This run uses the ASAP7 PDK with modified .lib files. The gates' delay, capacitance and power values were changed, so the results differ from those of the original ASAP7. The other PDK files (.lef, .gds, wire RC) are unchanged.

==> src/rtl/hd_secded_pipe_if.sv <==
// Codeword-in / decoded-word-out bundle for the SECDED decoder pipeline.
// M and N are derived here the same way the decoder derives them.
interface hd_secded_pipe_if #(
    parameter int K     = 7,
    parameter int CNT_W = 16
);
    function automatic int calc_m(input int k);
        int m;
        m = 1;
        while ((1 << m) < (k + m + 1)) m++;
        return m;
    endfunction

    localparam int M = calc_m(K);
    localparam int N = K + M;

    logic [N:0]       cin;
    logic             cvld;
    logic             corr_en;
    logic             cnt_clr;
    logic [K-1:0]     dout;
    logic             dvld;
    logic             err_corr;
    logic             err_uncorr;
    logic [M-1:0]     syn;
    logic [CNT_W-1:0] corr_cnt;
    logic [CNT_W-1:0] uncorr_cnt;

    modport master (
        output cin, cvld, corr_en, cnt_clr,
        input  dout, dvld, err_corr, err_uncorr, syn, corr_cnt, uncorr_cnt
    );

    modport slave (
        input  cin, cvld, corr_en, cnt_clr,
        output dout, dvld, err_corr, err_uncorr, syn, corr_cnt, uncorr_cnt
    );
endinterface

==> src/rtl/hd_secded_pipe.sv <==
// Two-stage pipelined SECDED Hamming decoder with optional correction,
// per-word error flags, syndrome output and saturating error counters.
module hd_secded_pipe #(
    parameter int K     = 7,
    parameter int CNT_W = 16
) (
    input  logic             clk,
    input  logic             rst,
    hd_secded_pipe_if.slave  bus
);
    function automatic int calc_m(input int k);
        int m;
        m = 1;
        while ((1 << m) < (k + m + 1)) m++;
        return m;
    endfunction

    localparam int M = calc_m(K);
    localparam int N = K + M;
    localparam logic [N-1:0] ONE = N'(1);

    // Hamming position (1-based) holding data bit k.
    function automatic int data_pos(input int k);
        int cnt;
        int pos;
        cnt = 0;
        pos = 0;
        for (int i = 1; i <= N; i++) begin
            if ((i & (i - 1)) != 0) begin
                if (cnt == k) pos = i;
                cnt++;
            end
        end
        return pos;
    endfunction

    function automatic logic [N-1:0] syn_mask(input int j);
        logic [N-1:0] m;
        m = '0;
        for (int i = 1; i <= N; i++) begin
            if (((i >> j) & 1) != 0) m = m | (ONE << (i - 1));
        end
        return m;
    endfunction

    logic         s1_vld;
    logic         s1_corr_en;
    logic [N:0]   s1_cw;

    // Codeword only loads on valid, so an undriven cin never enters the pipe.
    always_ff @(posedge clk or posedge rst) begin
        if (rst) begin
            s1_vld     <= 1'b0;
            s1_corr_en <= 1'b0;
            s1_cw      <= '0;
        end else begin
            s1_vld <= bus.cvld;
            if (bus.cvld) begin
                s1_cw      <= bus.cin;
                s1_corr_en <= bus.corr_en;
            end
        end
    end

    logic [M-1:0] s;
    logic         p;
    logic         s_le_n;
    logic         single;
    logic         uncorr;
    logic         flip;
    logic [N-1:0] fix_cw;
    logic [K-1:0] data_out;

    for (genvar j = 0; j < M; j++) begin : g_syn
        localparam logic [N-1:0] SMASK = syn_mask(j);
        assign s[j] = ^(s1_cw[N-1:0] & SMASK);
    end

    assign p      = ^s1_cw;
    assign s_le_n = (int'(s) <= N);
    // S=0 with odd parity is an error in the overall-parity bit itself.
    assign single = p & s_le_n;
    assign uncorr = ((s != '0) & ~p) | (p & ~s_le_n);
    assign flip   = s1_corr_en & single & (s != '0);
    assign fix_cw = flip ? (s1_cw[N-1:0] ^ (ONE << (s - M'(1)))) : s1_cw[N-1:0];

    for (genvar g = 0; g < K; g++) begin : g_data
        localparam int DP = data_pos(g);
        assign data_out[g] = fix_cw[DP-1];
    end

    always_ff @(posedge clk or posedge rst) begin
        if (rst) begin
            bus.dvld       <= 1'b0;
            bus.err_corr   <= 1'b0;
            bus.err_uncorr <= 1'b0;
            bus.dout       <= '0;
            bus.syn        <= '0;
            bus.corr_cnt   <= '0;
            bus.uncorr_cnt <= '0;
        end else begin
            bus.dvld       <= s1_vld;
            bus.err_corr   <= s1_vld & single;
            bus.err_uncorr <= s1_vld & uncorr;
            if (s1_vld) begin
                bus.dout <= data_out;
                bus.syn  <= s;
            end
            if (bus.cnt_clr) begin
                bus.corr_cnt   <= '0;
                bus.uncorr_cnt <= '0;
            end else begin
                if (s1_vld && single && (bus.corr_cnt != '1))
                    bus.corr_cnt <= bus.corr_cnt + CNT_W'(1);
                if (s1_vld && uncorr && (bus.uncorr_cnt != '1))
                    bus.uncorr_cnt <= bus.uncorr_cnt + CNT_W'(1);
            end
        end
    end
endmodule
==> src/flat_wrapper.sv <==
// flat-port wrapper written by rule: the top's interface ports become plain ports
module hd_secded_pipe_flat 
#(
    parameter int K     = 7,
    parameter int CNT_W = 16
)
  (clk, rst, bus_cin, bus_cvld, bus_corr_en, bus_cnt_clr, bus_dout, bus_dvld, bus_err_corr, bus_err_uncorr, bus_syn, bus_corr_cnt, bus_uncorr_cnt);
  hd_secded_pipe_if #(.K(K), .CNT_W(CNT_W)) bus_i ();
  input  logic clk;
  input  logic rst;
  input wire logic [$bits(bus_i.cin)-1:0] bus_cin;
  input wire logic [$bits(bus_i.cvld)-1:0] bus_cvld;
  input wire logic [$bits(bus_i.corr_en)-1:0] bus_corr_en;
  input wire logic [$bits(bus_i.cnt_clr)-1:0] bus_cnt_clr;
  output wire logic [$bits(bus_i.dout)-1:0] bus_dout;
  output wire logic [$bits(bus_i.dvld)-1:0] bus_dvld;
  output wire logic [$bits(bus_i.err_corr)-1:0] bus_err_corr;
  output wire logic [$bits(bus_i.err_uncorr)-1:0] bus_err_uncorr;
  output wire logic [$bits(bus_i.syn)-1:0] bus_syn;
  output wire logic [$bits(bus_i.corr_cnt)-1:0] bus_corr_cnt;
  output wire logic [$bits(bus_i.uncorr_cnt)-1:0] bus_uncorr_cnt;
  assign bus_i.cin = bus_cin;
  assign bus_i.cvld = bus_cvld;
  assign bus_i.corr_en = bus_corr_en;
  assign bus_i.cnt_clr = bus_cnt_clr;
  assign bus_dout = bus_i.dout;
  assign bus_dvld = bus_i.dvld;
  assign bus_err_corr = bus_i.err_corr;
  assign bus_err_uncorr = bus_i.err_uncorr;
  assign bus_syn = bus_i.syn;
  assign bus_corr_cnt = bus_i.corr_cnt;
  assign bus_uncorr_cnt = bus_i.uncorr_cnt;
  hd_secded_pipe #(.K(K), .CNT_W(CNT_W)) u_core (.clk(clk), .rst(rst), .bus(bus_i));
endmodule
==> config.mk <==
export PLATFORM = asap7
export DESIGN_NAME = hd_secded_pipe_flat
export DESIGN_NICKNAME = d
export VERILOG_FILES = /design/src/rtl/hd_secded_pipe_if.sv /design/src/rtl/hd_secded_pipe.sv /design/src/flat_wrapper.sv
export SDC_FILE = /design/constraint.sdc
export NUM_CORES = 1
export LEC_CHECK = 0
export BUFFER_PORTS_ARGS = -buffer_cell BUFx2_ASAP7_75t_R
export CAP_MARGIN = 20
export CORE_ASPECT_RATIO = 1.25
export CORE_MARGIN = 3
export CORE_UTILIZATION = 59
export CORNER = TC
export CTS_BUF_LIST = BUFx2_ASAP7_75t_R BUFx4_ASAP7_75t_R BUFx8_ASAP7_75t_R
export DETAILED_ROUTE_END_ITERATION = 10
export PLACE_DENSITY_LB_ADDON = 0.05
export SYNTH_ARGS = -nofsm -noshare
export SYNTH_HDL_FRONTEND = slang
export SYNTH_SLANG_ARGS = --single-unit
export TC_NLDM_LIB_FILES = /design/modified/asap7sc7p5t_AO_RVT_TT_nldm_211120.lib /design/modified/asap7sc7p5t_INVBUF_RVT_TT_nldm_220122.lib /design/modified/asap7sc7p5t_OA_RVT_TT_nldm_211120.lib /design/modified/asap7sc7p5t_SIMPLE_RVT_TT_nldm_211120.lib /design/modified/asap7sc7p5t_SEQ_RVT_TT_nldm_220123.lib
==> constraint.sdc <==
# times in ps, capacitances in fF
create_clock -name clk -period 700 [get_ports clk]
set_input_delay 70 -clock clk [delete_from_list [all_inputs] [get_ports clk]]
set_output_delay 70 -clock clk [all_outputs]
set_load 1 [all_outputs]
==> asap7_excerpts/config.mk <==
# From asap7/config.mk (excerpt)
# The design's config.mk overrides what is set with ?=.
export DONT_USE_CELLS          = *x1p*_ASAP7* *xp*_ASAP7*
export DONT_USE_CELLS          += SDF* ICG*
export MIN_ROUTING_LAYER       ?= M2
export MIN_CLK_ROUTING_LAYER   ?= M4
export MAX_ROUTING_LAYER       ?= M7
==> asap7_excerpts/tech.lef <==
# From asap7/lef/asap7_tech_1x_201209.lef (excerpt)
LAYER M2
  TYPE ROUTING ;
  DIRECTION HORIZONTAL ;
  WIDTH 0.018 ;
  PITCH 0.045 0.036 ;
END M2
LAYER M3
  TYPE ROUTING ;
  DIRECTION VERTICAL ;
  PITCH 0.036 ;
  WIDTH 0.018 ;
END M3
LAYER M4
  TYPE ROUTING ;
  DIRECTION HORIZONTAL ;
  PITCH 0.048 ;
  WIDTH 0.024 ;
END M4
LAYER M5
  TYPE ROUTING ;
  DIRECTION VERTICAL ;
  PITCH 0.048 ;
  WIDTH 0.024 ;
END M5
LAYER M6
  TYPE ROUTING ;
  DIRECTION HORIZONTAL ;
  PITCH 0.064 ;
  WIDTH 0.032 ;
END M6
LAYER M7
  TYPE ROUTING ;
  DIRECTION VERTICAL ;
  PITCH 0.064 ;
  WIDTH 0.032 ;
  TYPE ROUTING ;
  DIRECTION VERTICAL ;
END M7
# From asap7/lef/asap7sc7p5t_28_R_1x_220121a.lef (excerpt)
SITE asap7sc7p5t
  CLASS CORE ;
  SIZE 0.054 BY 0.270 ;
END asap7sc7p5t
==> asap7_excerpts/setRC.tcl <==
# From asap7/setRC.tcl (excerpt)
# Resistance in kohm and capacitance in fF, per um of wire. Final timing uses extracted values instead.
set_layer_rc -layer M2 -resistance 4.62311E-02 -capacitance 1.84542E-01
set_layer_rc -layer M3 -resistance 3.63251E-02 -capacitance 1.53955E-01
set_layer_rc -layer M4 -resistance 2.03083E-02 -capacitance 1.89434E-01
set_layer_rc -layer M5 -resistance 1.93005E-02 -capacitance 1.71593E-01
set_layer_rc -layer M6 -resistance 1.18619E-02 -capacitance 1.76146E-01
set_layer_rc -layer M7 -resistance 1.25311E-02 -capacitance 1.47030E-01
set_wire_rc -signal -resistance 3.23151E-02 -capacitance 1.73323E-01
set_wire_rc -clock -resistance 5.13971E-02 -capacitance 1.44549E-01
==> asap7_excerpts/modified/cells.lib <==
/* Modified .lib (not the original ASAP7 values) */
/* An excerpt, not the whole library; the values are the modified ones that the flow read. It holds,
   for a selection of cell families, the type with the most total area after synthesis (run 1). It
   also covers part of the worst setup path after synthesis (run 1). Some of that path's arcs have
   their delay table, with only the index points near the path's slews and loads. Of an arc's
   conditions, only those that set its delay on the path are kept. The other tables are samples, cut
   to their first index points. Units and nominal conditions, the same in each file, are given once.
   Everything else is left out. */
/* /design/modified/asap7sc7p5t_AO_RVT_TT_nldm_211120.lib (modified) */
library (asap7sc7p5t_AO_RVT_TT_nldm_211120) {
  delay_model : table_lookup;
  capacitive_load_unit (1,ff);
  leakage_power_unit : "1pW";
  time_unit : "1ps";
  voltage_unit : "1V";
  nom_voltage : 0.7;
  lu_table_template (delay_template_7x7_x1) {
    variable_1 : input_net_transition;
    variable_2 : total_output_net_capacitance;
  }
  cell (AO21x2_ASAP7_75t_R) {
    area : 0.10206;
    pin (Y) {
      direction : output;
      function : "(A1 * A2) + (B)";
      max_capacitance : 92.16;
      timing () {
        related_pin : "B";
        timing_sense : positive_unate;
        timing_type : combinational;
        when : "(!A1 * A2)";
        cell_rise (delay_template_7x7_x1) {
          index_1 ("20, 40");
          index_2 ("1.44, 2.88");
          values ( \
            "20.0719, 23.2419", \
            "24.9989, 28.1418" \
          );
        }
      }
    }
    pin (A1) {
      direction : input;
      capacitance : 0.511832;
      rise_capacitance : 0.511832;
      fall_capacitance : 0.504865;
    }
    pin (A2) {
      direction : input;
      capacitance : 0.526056;
      rise_capacitance : 0.526056;
      fall_capacitance : 0.525686;
    }
    pin (B) {
      direction : input;
      capacitance : 0.52665;
      rise_capacitance : 0.51999;
      fall_capacitance : 0.52665;
    }
  }
  cell (AO31x2_ASAP7_75t_R) {
    area : 0.23328;
    leakage_power () {
      value : 166.934;
    }
    pin (Y) {
      direction : output;
      function : "(A1 * A2 * A3) + (B)";
      max_capacitance : 92.16;
    }
    pin (A1) {
      direction : input;
      capacitance : 1.01896;
      rise_capacitance : 1.00784;
      fall_capacitance : 1.01896;
    }
    pin (A2) {
      direction : input;
      capacitance : 0.948465;
      rise_capacitance : 0.948465;
      fall_capacitance : 0.946671;
    }
    pin (A3) {
      direction : input;
      capacitance : 0.938998;
      rise_capacitance : 0.938998;
      fall_capacitance : 0.936385;
    }
    pin (B) {
      direction : input;
      capacitance : 0.838833;
      rise_capacitance : 0.838833;
      fall_capacitance : 0.837702;
    }
  }
}
/* /design/modified/asap7sc7p5t_INVBUF_RVT_TT_nldm_220122.lib (modified) */
library (asap7sc7p5t_INVBUF_RVT_TT_nldm_211120) {
  lu_table_template (delay_template_7x7_x1) {
    variable_1 : input_net_transition;
    variable_2 : total_output_net_capacitance;
  }
  power_lut_template (power_template_7x7_x1) {
    variable_1 : input_transition_time;
    variable_2 : total_output_net_capacitance;
  }
  cell (BUFx2_ASAP7_75t_R) {
    area : 0.0729;
    leakage_power () {
      value : 62.756;
    }
    pin (Y) {
      direction : output;
      function : "A";
      max_capacitance : 92.16;
    }
    pin (A) {
      direction : input;
      capacitance : 0.534279;
      rise_capacitance : 0.534279;
      fall_capacitance : 0.53423;
    }
  }
  cell (BUFx6f_ASAP7_75t_R) {
    area : 0.1458;
    pin (Y) {
      direction : output;
      function : "A";
      max_capacitance : 184.32;
      timing () {
        related_pin : "A";
        timing_sense : positive_unate;
        timing_type : combinational;
        cell_fall (delay_template_7x7_x1) {
          index_1 ("5, 10, 20");
          index_2 ("2.88, 5.76, 11.52");
          values ( \
            "17.2828, 19.7337, 23.8319", \
            "19.2775, 21.7305, 25.8369", \
            "23.1738, 25.592, 29.6989" \
          );
        }
      }
    }
    pin (A) {
      direction : input;
      capacitance : 1.20287;
      rise_capacitance : 1.20169;
      fall_capacitance : 1.20287;
    }
  }
  cell (INVx1_ASAP7_75t_R) {
    area : 0.04374;
    leakage_power () {
      value : 26.6026;
    }
    pin (Y) {
      direction : output;
      function : "!A";
      max_capacitance : 46.08;
      internal_power () {
        related_pin : "A";
        rise_power (power_template_7x7_x1) {
          index_1 ("5, 10");
          index_2 ("0.72, 1.44");
          values ( \
            "0.131302, 0.134738", \
            "0.125536, 0.128777" \
          );
        }
      }
    }
    pin (A) {
      direction : input;
      capacitance : 0.638526;
      rise_capacitance : 0.638526;
      fall_capacitance : 0.638236;
    }
  }
  cell (INVx8_ASAP7_75t_R) {
    area : 0.1458;
    pin (Y) {
      direction : output;
      function : "!A";
      max_capacitance : 368.64;
      timing () {
        related_pin : "A";
        timing_sense : negative_unate;
        timing_type : combinational;
        cell_rise (delay_template_7x7_x1) {
          index_1 ("10, 20");
          index_2 ("5.76, 11.52");
          values ( \
            "9.17376, 12.3317", \
            "12.0702, 16.1534" \
          );
        }
      }
    }
    pin (A) {
      direction : input;
      capacitance : 4.74889;
      rise_capacitance : 4.74889;
      fall_capacitance : 4.74611;
    }
  }
}
/* /design/modified/asap7sc7p5t_OA_RVT_TT_nldm_211120.lib (modified) */
library (asap7sc7p5t_OA_RVT_TT_nldm_211120) {
  lu_table_template (delay_template_7x7_x1) {
    variable_1 : input_net_transition;
    variable_2 : total_output_net_capacitance;
  }
  power_lut_template (power_template_7x7_x1) {
    variable_1 : input_transition_time;
    variable_2 : total_output_net_capacitance;
  }
  cell (OA21x2_ASAP7_75t_R) {
    area : 0.10206;
    leakage_power () {
      value : 106.693;
    }
    pin (Y) {
      direction : output;
      function : "(A1 * B) + (A2 * B)";
      max_capacitance : 92.16;
      timing () {
        related_pin : "A1";
        timing_sense : positive_unate;
        timing_type : combinational;
        cell_rise (delay_template_7x7_x1) {
          index_1 ("5, 10, 20");
          index_2 ("1.44, 2.88, 5.76");
          values ( \
            "29.2385, 34.3507, 43.2236", \
            "31.3467, 36.4554, 45.3173", \
            "35.9354, 40.9665, 49.844" \
          );
        }
      }
      internal_power () {
        related_pin : "B";
        when : "(!A1 * A2)";
        rise_power (power_template_7x7_x1) {
          index_1 ("5, 10");
          index_2 ("1.44, 2.88");
          values ( \
            "0.169916, 0.178127", \
            "0.166293, 0.174257" \
          );
        }
      }
    }
    pin (A1) {
      direction : input;
      capacitance : 0.532497;
      rise_capacitance : 0.525259;
      fall_capacitance : 0.532497;
    }
    pin (A2) {
      direction : input;
      capacitance : 0.561495;
      rise_capacitance : 0.560567;
      fall_capacitance : 0.561495;
    }
    pin (B) {
      direction : input;
      capacitance : 0.549748;
      rise_capacitance : 0.549748;
      fall_capacitance : 0.542507;
    }
  }
}
/* /design/modified/asap7sc7p5t_SIMPLE_RVT_TT_nldm_211120.lib (modified) */
library (asap7sc7p5t_SIMPLE_RVT_TT_nldm_211120) {
  lu_table_template (delay_template_7x7_x1) {
    variable_1 : input_net_transition;
    variable_2 : total_output_net_capacitance;
  }
  cell (AND2x2_ASAP7_75t_R) {
    area : 0.08748;
    pin (Y) {
      direction : output;
      function : "(A * B)";
      max_capacitance : 92.16;
      timing () {
        related_pin : "A";
        timing_sense : positive_unate;
        timing_type : combinational;
        cell_fall (delay_template_7x7_x1) {
          index_1 ("20, 40, 80, 160");
          index_2 ("1.44, 2.88, 5.76");
          values ( \
            "33.5539, 37.6616, 44.6272", \
            "42.3195, 46.5454, 53.5796", \
            "55.4527, 59.9904, 67.3703", \
            "73.9523, 78.9748, 86.8058" \
          );
        }
      }
    }
    pin (A) {
      direction : input;
      capacitance : 0.381828;
      rise_capacitance : 0.381828;
      fall_capacitance : 0.371381;
    }
    pin (B) {
      direction : input;
      capacitance : 0.415794;
      rise_capacitance : 0.41556;
      fall_capacitance : 0.415794;
    }
  }
  cell (AND3x1_ASAP7_75t_R) {
    area : 0.08748;
    leakage_power () {
      value : 45.342;
    }
    pin (Y) {
      direction : output;
      function : "(A * B * C)";
      max_capacitance : 46.08;
    }
    pin (A) {
      direction : input;
      capacitance : 0.465906;
      rise_capacitance : 0.465391;
      fall_capacitance : 0.465906;
    }
    pin (B) {
      direction : input;
      capacitance : 0.436882;
      rise_capacitance : 0.436882;
      fall_capacitance : 0.42747;
    }
    pin (C) {
      direction : input;
      capacitance : 0.436309;
      rise_capacitance : 0.436309;
      fall_capacitance : 0.426029;
    }
  }
  cell (NAND2x1_ASAP7_75t_R) {
    area : 0.08748;
    leakage_power () {
      value : 37.4066;
    }
    pin (Y) {
      direction : output;
      function : "(!A) + (!B)";
      max_capacitance : 46.08;
      timing () {
        related_pin : "A";
        timing_sense : negative_unate;
        timing_type : combinational;
        cell_rise (delay_template_7x7_x1) {
          index_1 ("5, 10");
          index_2 ("0.72, 1.44, 2.88");
          values ( \
            "15.7732, 20.2788, 29.0667", \
            "18.3806, 23.0341, 31.7926" \
          );
        }
      }
    }
    pin (A) {
      direction : input;
      capacitance : 0.950576;
      rise_capacitance : 0.950576;
      fall_capacitance : 0.915812;
    }
    pin (B) {
      direction : input;
      capacitance : 0.950718;
      rise_capacitance : 0.949289;
      fall_capacitance : 0.950718;
    }
  }
  cell (NOR2x1_ASAP7_75t_R) {
    area : 0.08748;
    leakage_power () {
      value : 64.8296;
    }
    pin (Y) {
      direction : output;
      function : "(!A * !B)";
      max_capacitance : 46.08;
      timing () {
        related_pin : "A";
        timing_sense : negative_unate;
        timing_type : combinational;
        cell_rise (delay_template_7x7_x1) {
          index_1 ("5, 10, 20");
          index_2 ("0.72, 1.44");
          values ( \
            "12.7247, 16.5714", \
            "14.7862, 18.6633", \
            "18.0593, 22.3734" \
          );
        }
      }
    }
    pin (A) {
      direction : input;
      capacitance : 0.961306;
      rise_capacitance : 0.925193;
      fall_capacitance : 0.961306;
    }
    pin (B) {
      direction : input;
      capacitance : 0.976493;
      rise_capacitance : 0.976493;
      fall_capacitance : 0.974122;
    }
  }
  cell (OR3x1_ASAP7_75t_R) {
    area : 0.08748;
    leakage_power () {
      value : 46.4297;
    }
    pin (Y) {
      direction : output;
      function : "(A) + (B) + (C)";
      max_capacitance : 46.08;
      timing () {
        related_pin : "A";
        timing_sense : positive_unate;
        timing_type : combinational;
        cell_fall (delay_template_7x7_x1) {
          index_1 ("5, 10, 20");
          index_2 ("0.72, 1.44");
          values ( \
            "30.1226, 34.3283", \
            "31.3392, 35.5461", \
            "34.6974, 38.8942" \
          );
        }
      }
    }
    pin (A) {
      direction : input;
      capacitance : 0.526443;
      rise_capacitance : 0.526443;
      fall_capacitance : 0.524577;
    }
    pin (B) {
      direction : input;
      capacitance : 0.492225;
      rise_capacitance : 0.482151;
      fall_capacitance : 0.492225;
    }
    pin (C) {
      direction : input;
      capacitance : 0.49248;
      rise_capacitance : 0.481466;
      fall_capacitance : 0.49248;
    }
  }
  cell (TIEHIx1_ASAP7_75t_R) {
    area : 0.04374;
    leakage_power () {
      value : 0.754076;
    }
    pin (H) {
      direction : output;
      function : "1";
    }
  }
  cell (XNOR2x1_ASAP7_75t_R) {
    area : 0.17496;
    pin (Y) {
      direction : output;
      function : "(A * B) + (!A * !B)";
      max_capacitance : 46.08;
      timing () {
        related_pin : "A";
        timing_sense : positive_unate;
        timing_type : combinational;
        when : "B";
        cell_fall (delay_template_7x7_x1) {
          index_1 ("20, 40");
          index_2 ("1.44, 2.88, 5.76");
          values ( \
            "44.6576, 52.1821, 66.7862", \
            "54.1607, 61.8574, 76.7146" \
          );
        }
      }
    }
    pin (A) {
      direction : input;
      capacitance : 1.33721;
      rise_capacitance : 1.308;
      fall_capacitance : 1.33721;
    }
    pin (B) {
      direction : input;
      capacitance : 1.33439;
      rise_capacitance : 1.32479;
      fall_capacitance : 1.33439;
    }
  }
  cell (XNOR2x2_ASAP7_75t_R) {
    area : 0.16038;
    leakage_power () {
      value : 118.269;
    }
    pin (Y) {
      direction : output;
      function : "(A * B) + (!A * !B)";
      max_capacitance : 92.16;
    }
    pin (A) {
      direction : input;
      capacitance : 0.855936;
      rise_capacitance : 0.852186;
      fall_capacitance : 0.855936;
    }
    pin (B) {
      direction : input;
      capacitance : 0.827506;
      rise_capacitance : 0.827506;
      fall_capacitance : 0.735478;
    }
  }
}
/* /design/modified/asap7sc7p5t_SEQ_RVT_TT_nldm_220123.lib (modified) */
library (asap7sc7p5t_SEQ_RVT_TT_nldm_220123) {
  lu_table_template (delay_template_7x7) {
    variable_1 : input_net_transition;
    variable_2 : total_output_net_capacitance;
  }
  power_lut_template (passive_power_template_7x1) {
    variable_1 : input_transition_time;
  }
  cell (DFFASRHQNx1_ASAP7_75t_R) {
    area : 0.37908;
    leakage_power () {
      value : 158.705;
    }
    pin (QN) {
      direction : output;
      function : "IQN";
      max_capacitance : 46.08;
      timing () {
        related_pin : "CLK";
        timing_sense : non_unate;
        timing_type : rising_edge;
        cell_fall (delay_template_7x7) {
          index_1 ("5, 10");
          index_2 ("2.88, 5.76");
          values ( \
            "99.4798, 119.355", \
            "102.039, 121.914" \
          );
        }
      }
    }
    pin (CLK) {
      direction : input;
      capacitance : 0.435125;
      rise_capacitance : 0.435125;
      fall_capacitance : 0.43343;
      internal_power () {
        when : "(!D * !RESETN * !SETN * !QN)";
        rise_power (passive_power_template_7x1) {
          index_1 ("5, 10");
          values ( \
            "0.232302, 0.229774" \
          );
        }
      }
    }
    pin (D) {
      direction : input;
      capacitance : 0.527978;
      rise_capacitance : 0.527978;
      fall_capacitance : 0.52523;
    }
    pin (RESETN) {
      direction : input;
      capacitance : 0.695403;
      rise_capacitance : 0.695403;
      fall_capacitance : 0.693085;
    }
    pin (SETN) {
      direction : input;
      capacitance : 1.01468;
      rise_capacitance : 1.01261;
      fall_capacitance : 1.01468;
    }
    ff (IQN,IQNN) {
      clear : "!SETN";
      clocked_on : "CLK";
      next_state : "!D";
      preset : "!RESETN";
    }
  }
}
Results with the modified .lib:
# Word level (Yosys, flattened, before mapping)
# Cells that the tools add are included.
dict set report op_classes {
  magnitude_cmp 1
  shifts 1
  n_mux 5
  bitwise 11
  n_reduce_logical 12
  add_sub_neg 3
  eq_ne 2
}
# cell n
set ops {}
lappend ops {{$mux W16} 4}
lappend ops {{$reduce_xor A11 Y1} 4}
lappend ops {{$add A16 B1 Y16 const B} 2}
lappend ops {{$ne A16 B16 Y1 const B} 2}
lappend ops {{$reduce_xor A12 Y1} 1}
lappend ops {{$mux W11} 1}
lappend ops {{$shl A1 B4 Y11 const A} 1}
lappend ops {{$xor A11 B11 Y11} 1}
lappend ops {{$and A1 B1 Y1} 7}
lappend ops {{$le A4 B4 Y1 const B} 1}
lappend ops {{$logic_and A1 B1 Y1} 4}
lappend ops {{$reduce_bool A2 Y1} 2}
lappend ops {{$reduce_bool A4 Y1} 1}
lappend ops {{$sub A4 B1 Y4 const B} 1}
lappend ops {{$not A1 Y1} 2}
lappend ops {{$or A1 B1 Y1} 1}
dict set report word_totals {
  output_inout_bits 46
  regBits 60
  elab_cells 45
  input_bits 17
}

# Depth between registers and ports, before layout
# Gate-level depths: netlist (run 1).
dict set report logic_depth {
  ltp_word 9
  mapped_depth 11
  ltp_nobuf 9
}

# Least setup slack after synthesis (run 1)
# Ideal clock, no wire load.
dict set report synth_timing {
  path_type {reg-to-reg}
  from {reg u_core.s1_cw[4]}
  to {reg, netlist name u_core.bus.uncorr_cnt[2]}
  setup_ps 27.7
  slack_ps 103.0
  path_buffers 2
  period_less_slack_ps 597.0
  t_arrival_ps 569.3
  path_stages_with_launch 12
  required_time_ps 672.3
  path_cell_list {DFFASRHQNx1 XNOR2x1 XNOR2x1 XNOR2x1 XNOR2x1 AND2x2 OR3x1 BUFx6f INVx8 BUFx12f AND5x1 AO21x2}
}
dict set report synth_via {
  elab_chain_cells 8
  elab_cells_between_ends 13
  cone_classes {order compare: 1; bitwise: 5; reduce/logical: 7}
}
# element line
set synth_lines {}
lappend synth_lines {{start: declaration} hd_secded_pipe.sv:48} ;# logic [N:0] s1_cw;
lappend synth_lines {{start signal: assignment} hd_secded_pipe.sv:59} ;# s1_cw <= bus.cin;
lappend synth_lines {{$reduce_xor A11 Y1} hd_secded_pipe.sv:76} ;# assign s[j] = ^(s1_cw[N-1:0] & SMASK);
lappend synth_lines {{$le A4 B4 Y1} hd_secded_pipe.sv:80} ;# assign s_le_n = (int'(s) <= N);
lappend synth_lines {{$not A1 Y1} hd_secded_pipe.sv:83} ;# assign uncorr = ((s != '0) & ~p) | (p & ~s_le_n);
lappend synth_lines {{$and A1 B1 Y1} hd_secded_pipe.sv:83}
lappend synth_lines {{$or A1 B1 Y1 *} hd_secded_pipe.sv:83}
lappend synth_lines {{$logic_and A1 B1 Y1 * (2 in a row)} hd_secded_pipe.sv:115} ;# if (s1_vld && uncorr && (bus.uncorr_cnt != '1))
lappend synth_lines {{$reduce_bool A2 Y1 (no source line) *} -}
# Every way passes the cells marked *; elsewhere a longest branch is shown, timed or not.
# A chain may end at the register's enable or synchronous reset.

# Final worst setup path (run 1)
dict set report layout_timing {
  from {reg u_core.s1_cw[4]}
  to {reg, netlist name u_core.bus.uncorr_cnt[13]}
}
dict set report layout_via {
  elab_chain_cells 8
  elab_cells_between_ends 13
  cone_classes {order compare: 1; bitwise: 5; reduce/logical: 7}
}
# element line
set layout_lines {}
lappend layout_lines {{$reduce_xor A11 Y1} hd_secded_pipe.sv:76}
lappend layout_lines {{$le A4 B4 Y1} hd_secded_pipe.sv:80}
lappend layout_lines {{$not A1 Y1} hd_secded_pipe.sv:83}
lappend layout_lines {{$and A1 B1 Y1} hd_secded_pipe.sv:83}
lappend layout_lines {{$or A1 B1 Y1 *} hd_secded_pipe.sv:83}
lappend layout_lines {{$logic_and A1 B1 Y1 * (2 in a row)} hd_secded_pipe.sv:115}
lappend layout_lines {{$reduce_bool A2 Y1 (no source line) *} -}
# Marks and branches as above.

# Cells and area after synthesis (run 1), for the excerpt's cell types
# cell n total_area_um2
set synth_cell_usage {}
lappend synth_cell_usage {DFFASRHQNx1 60 22.745}
lappend synth_cell_usage {OA21x2 26 2.654}
lappend synth_cell_usage {INVx1 56 2.449}
lappend synth_cell_usage {NAND2x1 26 2.274}
lappend synth_cell_usage {XNOR2x2 13 2.085}
lappend synth_cell_usage {AO31x2 8 1.866}
lappend synth_cell_usage {OR3x1 21 1.837}
lappend synth_cell_usage {BUFx2 16 1.166}
lappend synth_cell_usage {NOR2x1 13 1.137}
lappend synth_cell_usage {XNOR2x1 5 0.875}
lappend synth_cell_usage {AND3x1 9 0.787}
lappend synth_cell_usage {AND2x2 6 0.525}
lappend synth_cell_usage {BUFx6f 3 0.437}
lappend synth_cell_usage {INVx8 1 0.146}
lappend synth_cell_usage {AO21x2 1 0.102}
lappend synth_cell_usage {TIEHIx1 1 0.044}
lappend synth_cell_usage {{types not in the excerpt (21)} 101 11.970}
lappend synth_cell_usage {{all cells} 366 53.100}

# Cell delays on the worst setup path before layout (run 1)
# Ideal clock, no wire load.
dict set report synth_path_start {
  path_type {reg-to-reg}
  launch_clock_arrival_ps 0.0
}
# cell pins edge_in_out in_slew_ps fanout load_cap_fF arc_delay_ps out_arrival_ps
set synth_arcs {}
lappend synth_arcs {DFFASRHQNx1 {CLK -> QN} {rise -> fall} 0.0 4 4.00 104.6 104.6}
lappend synth_arcs {XNOR2x1 {B -> Y} {fall -> fall} 67.0 2 2.19 69.5 174.1}
lappend synth_arcs {XNOR2x1 {B -> Y} {fall -> fall} 50.7 1 1.33 58.6 232.7}
lappend synth_arcs {XNOR2x1 {B -> Y} {fall -> fall} 39.4 1 1.34 54.5 287.2}
lappend synth_arcs {XNOR2x1 {A -> Y} {fall -> fall} 36.5 4 3.93 65.6 352.8}
lappend synth_arcs {AND2x2 {A -> Y} {fall -> fall} 63.7 2 0.94 48.6 401.4}
lappend synth_arcs {OR3x1 {A -> Y} {fall -> fall} 13.7 1 1.20 35.4 436.8}
lappend synth_arcs {BUFx6f {A -> Y} {fall -> fall} 18.2 7 8.62 27.0 463.7}
lappend synth_arcs {INVx8 {A -> Y} {fall -> rise} 15.9 8 9.95 13.6 477.3}
lappend synth_arcs {BUFx12f {A -> Y} {rise -> rise} 16.5 10 5.60 20.7 498.0}
lappend synth_arcs {AND5x1 {E -> Y} {rise -> rise} 10.2 1 0.52 53.1 551.1}
lappend synth_arcs {AO21x2 {B -> Y} {rise -> rise} 20.8 1 0.53 18.3 569.3}
dict set report synth_capture {
  t_arrival_ps 569.3
  required_time_ps 672.3
  slack_ps 103.0
}

Results with the modified .lib:
==> results of run 1 <==
-- state kept, by name (all words and copies together) (netlist names), 4 cells and up --
signal and count:
u_core.bus.syn 4, u_core.bus.corr_cnt 16, u_core.bus.uncorr_cnt 16, u_core.bus.dout 7, u_core.s1_cw 12
-- worst max-delay path, stage by stage (launching register included) --
cell	delay [ps]
DFFASRHQNx1_ASAP7_75t_R	121
XNOR2x1_ASAP7_75t_R	73
XNOR2x1_ASAP7_75t_R	60
XNOR2x1_ASAP7_75t_R	56
XNOR2x1_ASAP7_75t_R	68
AND2x2_ASAP7_75t_R	52
OR3x1_ASAP7_75t_R	69
INVx8_ASAP7_75t_R	33
NAND2x2_ASAP7_75t_R	36
OA211x2_ASAP7_75t_R	65
-- power breakdown --
group	switching, mW	internal (mW)
combinational	0.0590	0.0400
sequential	0.00791	0.0725
clock	0.0341	0.0275
total	0.101	0.140
-- metrics by stage --
step | util | instances
global route | 0.705 | 549
CTS | 0.705 | 549
finish | 0.705 | 549
detailed placement | 0.689 | 532
floorplan | - | 425
global placement | 0.689 | 532
-- cells by family (layout without fill, tap and decap cells) --
family | after synthesis | after routing | synth area share
simple gates | 106 | 106 | 0.190
buf+inv | 89 | 137 | 0.104
compound gates | 87 | 87 | 0.206
flops | 60 | 60 | 0.428
xor+xnor | 23 | 23 | 0.0708
other cells | 1 | 60 | 0.000824
-- area by class of cell --
cell class,count,area (sq um),share of cell area
inverters,57,2.61,0.0429
flip-flops and latches,60,22.7,0.373
tie cells,60,2.62,0.0431
repair buffers,64,4.68,0.0768
well taps,76,2.22,0.0364
clock buffers,14,1.12,0.0184
clock inverters,2,0.117,0.00192
multi-input cells,216,24.8,0.407
-- routing by layer --
layer | track usage | wire, um | up-vias
M1 | - | - | 1340
M2 | 0.0937 | 323 | 1930
M3 | 0.118 | 587 | 181
M4 | 0.0230 | 100 | 58
M5 | 0.0227 | 48 | 0
M6 | 0 | 0 | 0
M7 | 0 | 0 | -
-- worst paths after layout --
check	endpoint	slack, ps
max in group asynchronous	u_core.s1_cw[3]$_DFFE_PP0P_	597
hold / removal	u_core.s1_vld$_DFF_PP0_	12
min in group asynchronous	u_core.bus.corr_cnt[14]$_DFFE_PP0P_	35
hold reg to reg	u_core.bus.corr_cnt[15]$_DFFE_PP0P_	88
setup / recovery	u_core.bus.uncorr_cnt[13]$_DFFE_PP0P_	54
setup reg to reg	u_core.bus.uncorr_cnt[13]$_DFFE_PP0P_	54
-- cell usage in the layout (no fill, tap or decap), types with 15 or more instances in the layout --
cell and count:
OA21x2_ASAP7_75t_R 26, DFFASRHQNx1_ASAP7_75t_R 60, NAND2x1_ASAP7_75t_R 26, TIEHIx1_ASAP7_75t_R 60, OR3x1_ASAP7_75t_R 21, INVx1_ASAP7_75t_R 55
BUFx2_ASAP7_75t_R 76, AO21x1_ASAP7_75t_R 15, OA211x2_ASAP7_75t_R 17
-- timing repair --
action                                 CTS  global route
endpoints found under the hold margin    1             0
hold buffers                             1             0
setup buffers                            0             0
==> impl_metrics.py, run 1 <==
metrics = {
    "critical_path": {
        "maximum_fanout_along_the_worst_path": 17,
        "cp.arrival_ps": 705,
        "critPathRequiredTime_ps": 760,
        "startpoint_type": "flip-flop",
        "r2r.worst_path.cells": 9,
        "critical_path.startpoint": "u_core.s1_cw[4]$_DFFE_PP0P_",
        "critical_path_class": "flip-flop to flip-flop",
        "cp_endpoint_kind": "flip-flop",
        "r2r-start": "u_core.s1_cw[4]$_DFFE_PP0P_",
    },
    "timing": {
        "worst-slew-pin-transition_ps": 272,
        "totalNegativeSetupSlack_ps": 0,
        "max_freq_mhz": 1550,
        "fin_hold_ws_ps": 11.9,
        "layout_setup_ws_ps": 54.3,
        "setup_violating_endpoint_count_in_the_final_report": 0,
        "hold_viol": 0,
        "grt_setup_unrepaired": "no",
        "layout_min_cycle_time_ps": 646,
        "final-max-slew-violation-count": 0,
        "max_slew_margin": 0.149,
        "fin_skew_ps": 5.73,
        "layout_worst_path_cycle_share": 0.922,
    },
    "die": {
        "io_pins": 63,
        "placementRows": 38,
        "initial_core_util": 0.614,
        "die_h_um": 16.6,
        "die-area_sq_um": 241,
        "die_x_um": 14.5,
        "core-area_sq_um": 86.4,
    },
    "drt": {
        "average_wire_per_cell_in_the_routed_design_um": 1.93,
        "route.vias.total": 3509,
        "drc_errors": 0,
        "drt-total-wl_um": 1060,
        "postRouteAntennaNets": 0,
        "drt_first_iter_violations": 81,
        "via_per_inst": 6.39,
        "detail_route.first_pass.iterations": 4,
    },
    "clocking": {
        "clock_tree.htree_level_count": 3,
        "clock-sinks": 60,
        "cts_tree": "done",
        "number_of_gates_resized_after_cts": 0,
        "worst_setup_hold_path_clk_slew_ps": 32,
        "cts_max_path_bufs": 2,
        "cts-buffers-inserted": 9,
        "root_buffer": "BUFx2_ASAP7_75t_R",
        "clk_latency_ps": 69,
    },
    "finish": {
        "final_area_sq_um": 60.9,
        "number_of_fill_cells": 522,
        "area_delta_synth_final_pct": 14.7,
        "final_net_count": 485,
        "drive_gt1_frac": 0.374,
        "antenna-diode-count": 0,
    },
    "synth": {
        "yosysSeqAreaShare": 0.428,
        "synth_top_area_share": 0.428,
        "synth-warning-count": 1,
        "post-synth-top-area-cell": "DFFASRHQNx1_ASAP7_75t_R",
        "synth.avg_cell_area_sq_um": 0.145,
        "netlist_top_cells_count": "DFFASRHQNx1_ASAP7_75t_R, INVx1_ASAP7_75t_R, NAND2x1_ASAP7_75t_R, OA21x2_ASAP7_75t_R, OR3x1_ASAP7_75t_R",
        "post_synth_inst_count": 366,
        "post_synth_instance_area_sq_um": 53.1,
        "synth_cell_types": 37,
        "count_leader_synth": "DFFASRHQNx1_ASAP7_75t_R",
        "async_reset_ff_frac": 1.00,
        "synth_top_flop_cell": "DFFASRHQNx1_ASAP7_75t_R",
        "ys_top_cells_by_area": "DFFASRHQNx1_ASAP7_75t_R, OA21x2_ASAP7_75t_R, INVx1_ASAP7_75t_R",
        "yosys_register_bits": 60,
    },
    "power_and_ir_drop": {
        "worst_ir_drop_vdd_v": 0.00109,
        "power_leakage_nw": 22.6,
        "power.density_cell_area_nw_per_um2": 3960,
        "post_route_total_power_uw": 241,
    },
    "status": {
        "run_status": "finished, final reports clean",
    },
    "min_path": {
        "worst_hold_startpoint": "bus_cvld",
        "whs_path_depth": 2,
        "worstHoldPathType": "input port to flip-flop",
    },
    "placed_design": {
        "portBuffers": 62,
        "postPlaceCellArea_sq_um": 59.6,
        "dpl_worst_slack_ps": 62.0,
        "place_hpwl_um": 821,
        "globalplace.congestion": 0.546,
    },
    "global_route": {
        "first_global_vias": 3385,
        "grt_start_max_net_pins": 61,
        "global_route_wire_length_before_repair_um": 1660,
        "grt_overflow": 0,
        "track_usage": 0.0533,
    },
    "run": {
        "timing.max_cap.violations": 0,
    },
}
Power figures use the tool's default switching activity.
==> inputs of run 2 (changes only) <==
BUFFER_PORTS_ARGS = -buffer_cell BUFx4_ASAP7_75t_R   (was -buffer_cell BUFx2_ASAP7_75t_R)
Results with the modified .lib:
==> run 2 against run 1 <==
Against the previous run:
- combinational power is 6% higher
- first-iteration DRC count is 27% higher
- non-clock buffer count stayed put
- count of clock-buffer cells in the layout is 1 higher
- sequential power hardly changed
- sequential share of layout area is 1.2 points lower
- critical endpoint is now u_core.bus.uncorr_cnt[4]$_DFFE_PP0P_
- largest cell class unchanged
- largest power group unchanged
- highest routed layer unchanged
==> impl_metrics.py, run 2 (synthesized netlist as in run 1, its figures left out) <==
metrics = {
    "status": {
        "run_status": "finished, final reports clean",
    },
    "power_and_ir_drop": {
        "netSwitchingFraction": 0.393,
        "total_switching_power_uw": 101,
        "part_of_the_total_power_dissipated_in_sequential_elements": 0.313,
        "clockPowerShare": 0.276,
        "power.density_cell_area_nw_per_um2": 4070,
        "power.share.combinational": 0.411,
        "power_leakage_nw": 24.9,
        "cellInternalPower_uw": 155,
        "worst_ir_drop_vdd_v": 0.00113,
    },
    "clocking": {
        "clock-sinks": 60,
        "cts_max_path_bufs": 2,
        "clock_tree.htree_level_count": 3,
        "cts_post_setup_buffers_inserted": 0,
        "root_buffer": "BUFx2_ASAP7_75t_R",
        "cts_tree": "done",
        "number_of_gates_resized_after_cts": 0,
        "cts-buffers-inserted": 9,
        "clk_latency_ps": 68,
        "worst_setup_hold_path_clk_slew_ps": 31,
    },
    "drt": {
        "drt_first_iter_violations": 103,
        "detail_route.wirelength.m2_um": 327,
        "postRouteAntennaNets": 0,
        "drc_errors": 0,
        "average_wire_per_cell_in_the_routed_design_um": 1.91,
        "drt-total-wl_um": 1050,
        "detail_route.first_pass.iterations": 4,
        "route.m3.wl_um": 590,
        "route.vias.total": 3496,
        "via_per_inst": 6.37,
        "m4WireLength_um": 97,
    },
    "critical_path": {
        "maximum_fanout_along_the_worst_path": 17,
        "crit_path_max_incr_delay_ps": 121,
        "worst-path-buf-inv": 1,
        "crit_top_cell": "XNOR2x1_ASAP7_75t_R",
        "startpoint_type": "flip-flop",
        "cpMaxStageDelayCell": "DFFASRHQNx1_ASAP7_75t_R",
        "critPathRequiredTime_ps": 760,
        "cp_endpoint_kind": "flip-flop",
        "critical_path_class": "flip-flop to flip-flop",
        "crit_family": "XOR/XNOR gates",
        "cp.arrival_ps": 702,
        "crit_chain": "XNOR2x1 > XNOR2x1 > XNOR2x1 > XNOR2x1 > AND2x2 > OR3x1 > INVx8 > NAND2x2 > OA211x2",
    },
    "finish": {
        "layout.cells.most_common_list": "BUFx4_ASAP7_75t_R, DFFASRHQNx1_ASAP7_75t_R, TIEHIx1_ASAP7_75t_R, INVx1_ASAP7_75t_R",
        "final_area_sq_um": 62.9,
        "fin_cells": 549,
        "antenna-diode-count": 0,
        "final_net_count": 485,
        "number_of_fill_cells": 492,
        "area_delta_synth_final_pct": 18.5,
        "biggestRegsByFlops": "u_core.bus.corr_cnt: 16 flops, u_core.bus.uncorr_cnt: 16 flops, u_core.s1_cw: 12 flops",
        "drive_gt1_frac": 0.374,
        "layout_commonest_cell": "BUFx4_ASAP7_75t_R",
    },
    "timing": {
        "final-max-slew-violation-count": 0,
        "layout_setup_ws_ps": 58.0,
        "hold_viol": 0,
        "fin_hold_ws_ps": 19.0,
        "max_slew_margin": 0.138,
        "layout_min_cycle_time_ps": 642,
        "max_freq_mhz": 1560,
        "totalNegativeSetupSlack_ps": 0,
        "layout_worst_path_cycle_share": 0.917,
        "fin_skew_ps": 5.70,
        "setup_violating_endpoint_count_in_the_final_report": 0,
        "worst-slew-pin-transition_ps": 276,
        "grt_setup_unrepaired": "no",
    },
    "placed_design": {
        "dpl_worst_slack_ps": 64.6,
        "place_hpwl_um": 823,
        "placed_cells": 532,
        "portBuffers": 62,
        "globalplace.congestion": 0.538,
        "postPlaceCellArea_sq_um": 61.4,
    },
    "die": {
        "die-area_sq_um": 241,
        "initial_core_util": 0.614,
        "die_h_um": 16.6,
        "placementRows": 38,
        "core-area_sq_um": 86.4,
        "die_x_um": 14.5,
        "io_pins": 63,
    },
    "global_route": {
        "grt_overflow": 0,
        "global_route_wire_length_before_repair_um": 1700,
        "first_global_vias": 3381,
        "track_usage": 0.0541,
        "grt_start_max_net_pins": 61,
    },
    "min_path": {
        "worstHoldPathType": "input port to flip-flop",
    },
    "run": {
        "timing.max_cap.violations": 0,
    },
}
-- run 2: cell types whose count changed in the layout (fill, tap and decap cells not counted), sizes merged --
cell  change
BUF       +1
INV       -1
-- run 2: power groups by stage --
stage               clock network (mW)  logic, mW  registers (mW)
global route                    0.0749      0.111          0.0809
floorplan                            0     0.0933          0.0814
CTS                             0.0711      0.106          0.0803
finish                          0.0706      0.105          0.0802
global placement                     0      0.104          0.0822
detailed placement                   0      0.106          0.0825
-- run 2: layout make-up --
class,count,area (sq um),share of cell area
sequential,60,22.7,0.361
clock inverter,1,0.0583,0.000927
timing repair buffer,64,6.49,0.103
tap,76,2.22,0.0352
multi-input combinational,216,24.8,0.394
inverter,57,2.61,0.0415
tie,60,2.62,0.0417
clock buffer,15,1.40,0.0222
-- run 2: repair_timing --
action                                  in CTS  in global routing
hold buffers                                 1                  0
endpoints found under the setup margin       0                  0
endpoints found under the hold margin        1                  0
-- run 2: per-stage QoR --
step                       util  power, mW
after floorplan               -      0.175
after global placement    0.710      0.187
after detailed placement  0.710      0.188
after CTS                 0.728      0.258
after global routing      0.728      0.267
final                     0.728      0.256
-- run 2: path summary, 6_finish.rpt --
path                                                startpoint                                    to  slack, ps  cells past startpoint
max in group asynchronous                                  rst           u_core.s1_cw[2]$_DFFE_PP0P_        588                      2
setup / recovery                   u_core.s1_cw[4]$_DFFE_PP0P_  u_core.bus.uncorr_cnt[4]$_DFFE_PP0P_         58                      9
setup reg to reg                   u_core.s1_cw[4]$_DFFE_PP0P_  u_core.bus.uncorr_cnt[4]$_DFFE_PP0P_         58                      9
hold reg to reg            u_core.bus.corr_cnt[15]$_DFFE_PP0P_   u_core.bus.corr_cnt[15]$_DFFE_PP0P_         90                      1
hold / removal                                        bus_cvld               u_core.s1_vld$_DFF_PP0_         19                      2
min in group asynchronous                                  rst   u_core.bus.corr_cnt[14]$_DFFE_PP0P_         40                      2
-- run 2: metal layers --
metal,track usage,vias up,share of wire
M1,-,1338,-
M2,0.0960,1947,0.31
M3,0.121,162,0.56
M4,0.0269,49,0.092
M5,0.0170,0,0.034
M6,0,0,0
M7,0,-,0
==> inputs of run 3 (changes only) <==
GPL_TIMING_DRIVEN = 0   (was not set)
Results with the modified .lib:
==> run 3 against run 2 <==
Against the previous run:
- fmax increased by 0.96%
- critical path depth increased by 2
- via count increased by 3.9%
- critical endpoint is now u_core.bus.uncorr_cnt[2]$_DFFE_PP0P_
- utilization increased by 3.8 points
- cell count increased by 6.2%
- critical path type unchanged
- global-route usage increased by 0.12 points
==> impl_metrics.py, run 3 (synthesized netlist as in run 1, its figures left out) <==
metrics = {
    "finish": {
        "final_net_count": 519,
        "ff_latch_area_sq_um": 22.7,
        "area_delta_synth_final_pct": 24.8,
        "layout_commonest_cell": "BUFx4_ASAP7_75t_R",
        "number_of_fill_cells": 457,
        "final_area_sq_um": 66.3,
        "drive_gt1_frac": 0.416,
        "multi_input_combinational_cell_area_sq_um": 24.8,
        "layout.cells.most_common_list": "BUFx4_ASAP7_75t_R, DFFASRHQNx1_ASAP7_75t_R, TIEHIx1_ASAP7_75t_R, INVx1_ASAP7_75t_R, BUFx2_ASAP7_75t_R",
        "biggestRegsByFlops": "u_core.bus.corr_cnt: 16 flops, u_core.bus.uncorr_cnt: 16 flops, u_core.s1_cw: 12 flops",
        "antenna-diode-count": 0,
    },
    "die": {
        "initial_core_util": 0.614,
        "die_h_um": 16.6,
        "die_x_um": 14.5,
        "die-area_sq_um": 241,
        "placementRows": 38,
        "io_pins": 63,
        "core-area_sq_um": 86.4,
    },
    "critical_path": {
        "cp.arrival_ps": 681,
        "startpoint_type": "flip-flop",
        "maximum_fanout_along_the_worst_path": 10,
        "critPathRequiredTime_ps": 745,
        "r2r.worst_path.cells": 11,
        "cp_endpoint_kind": "flip-flop",
        "critical_path_class": "flip-flop to flip-flop",
    },
    "placed_design": {
        "globalplace.congestion": 0.549,
        "dpl_worst_slack_ps": 74.4,
        "portBuffers": 62,
        "postPlaceCellArea_sq_um": 64.8,
        "place_hpwl_um": 876,
    },
    "drt": {
        "drt-total-wl_um": 1080,
        "detail_route.first_pass.iterations": 3,
        "average_wire_per_cell_in_the_routed_design_um": 1.85,
        "via_per_inst": 6.23,
        "route.vias.total": 3634,
        "drt_first_iter_violations": 96,
        "postRouteAntennaNets": 0,
        "drc_errors": 0,
    },
    "timing": {
        "layout_worst_path_cycle_share": 0.908,
        "layout_setup_ws_ps": 64.1,
        "worst-slew-pin-transition_ps": 93.4,
        "totalNegativeSetupSlack_ps": 0,
        "max_freq_mhz": 1570,
        "setup_violating_endpoint_count_in_the_final_report": 0,
        "final-max-slew-violation-count": 0,
        "hold_viol": 0,
        "fin_skew_ps": 6.24,
        "max_slew_margin": 0.708,
        "fin_hold_ws_ps": 15.6,
        "layout_min_cycle_time_ps": 636,
        "grt_setup_unrepaired": "no",
    },
    "global_route": {
        "grt_start_max_net_pins": 29,
        "global_route_wire_length_before_repair_um": 1740,
        "grt_overflow": 0,
        "track_usage": 0.0553,
        "first_global_vias": 3586,
    },
    "clocking": {
        "clock_tree.htree_level_count": 3,
        "cts_max_path_bufs": 2,
        "root_buffer": "BUFx2_ASAP7_75t_R",
        "clock-sinks": 60,
        "cts-buffers-inserted": 9,
        "clk_latency_ps": 69,
        "cts_tree": "done",
        "worst_setup_hold_path_clk_slew_ps": 34,
    },
    "power_and_ir_drop": {
        "worst_ir_drop_vdd_v": 0.00128,
        "power_leakage_nw": 27.6,
        "power.density_cell_area_nw_per_um2": 4020,
    },
    "run": {
        "timing.max_cap.violations": 0,
    },
    "min_path": {
        "worstHoldPathType": "input port to flip-flop",
        "whs_path_depth": 2,
    },
    "status": {
        "run_status": "finished, final reports clean",
    },
}
==> run 3: cell types whose count changed in the layout (fill, tap and decap cells not counted), sizes merged <==
cell / change
INV: +4
BUF: +30
==> run 3: timing repair <==
item / CTS / global route
setup buffers: 0 / 0
hold buffers: 2 / 0
endpoints found under the hold margin: 8 / 0
gates resized for setup: 0 / 0
==> run 3: final timing paths <==
kind / end / slack (ps) / startpoint
min in group asynchronous: u_core.bus.corr_cnt[10]$_DFFE_PP0P_ / 20 / rst
setup reg to reg: u_core.bus.uncorr_cnt[2]$_DFFE_PP0P_ / 64 / u_core.s1_cw[4]$_DFFE_PP0P_
hold / removal: u_core.s1_vld$_DFF_PP0_ / 16 / bus_cvld
hold reg to reg: u_core.bus.corr_cnt[15]$_DFFE_PP0P_ / 88 / u_core.bus.corr_cnt[15]$_DFFE_PP0P_
setup / recovery: u_core.bus.uncorr_cnt[2]$_DFFE_PP0P_ / 64 / u_core.s1_cw[4]$_DFFE_PP0P_
max in group asynchronous: u_core.bus.uncorr_cnt[1]$_DFFE_PP0P_ / 561 / rst
==> run 3: per-layer routing <==
layer / vias to the layer above / GRT usage / wire [um]
M1: 1406 / - / -
M2: 1990 / 0.0963 / 324
M3: 191 / 0.126 / 597
M4: 47 / 0.0241 / 112
M5: 0 / 0.0202 / 45
M6: 0 / 0 / 0
M7: - / 0 / 0
==> run 3: metrics by stage <==
stage	util	cells	power, mW
global route	0.767	583	0.277
detailed placement	0.750	565	0.205
CTS	0.767	583	0.268
global placement	0.743	563	0.202
floorplan	-	425	0.175
finish	0.767	583	0.266
==> run 3: area by class of cell <==
cell class | count | share of cell area
Timing Repair Buffer | 66 | 0.106
Multi-Input combinational cell | 216 | 0.374
Clock inverter | 5 | 0.00462
Tie cell | 60 | 0.0396
Sequential cell | 60 | 0.343
Clock buffer | 11 | 0.0152
Buffer | 32 | 0.0442
Inverter | 57 | 0.0394
Tap cell | 76 | 0.0335
==> run 3: power by group <==
group	switching, mW	internal (mW)	total [mW]
combinational	0.0618	0.0600	0.122
clock	0.0364	0.0281	0.0644
sequential	0.00774	0.0724	0.0801
==> run 3: critical path, stage by stage, from the launching register on <==
cell	delay, ps
DFFASRHQNx1_ASAP7_75t_R	124
XNOR2x1_ASAP7_75t_R	75
XNOR2x1_ASAP7_75t_R	61
XNOR2x1_ASAP7_75t_R	57
XNOR2x1_ASAP7_75t_R	68
AND2x2_ASAP7_75t_R	51
OR3x1_ASAP7_75t_R	36
BUFx6f_ASAP7_75t_R	27
INVx8_ASAP7_75t_R	15
BUFx12f_ASAP7_75t_R	23
AND5x1_ASAP7_75t_R	54
AO21x2_ASAP7_75t_R	19
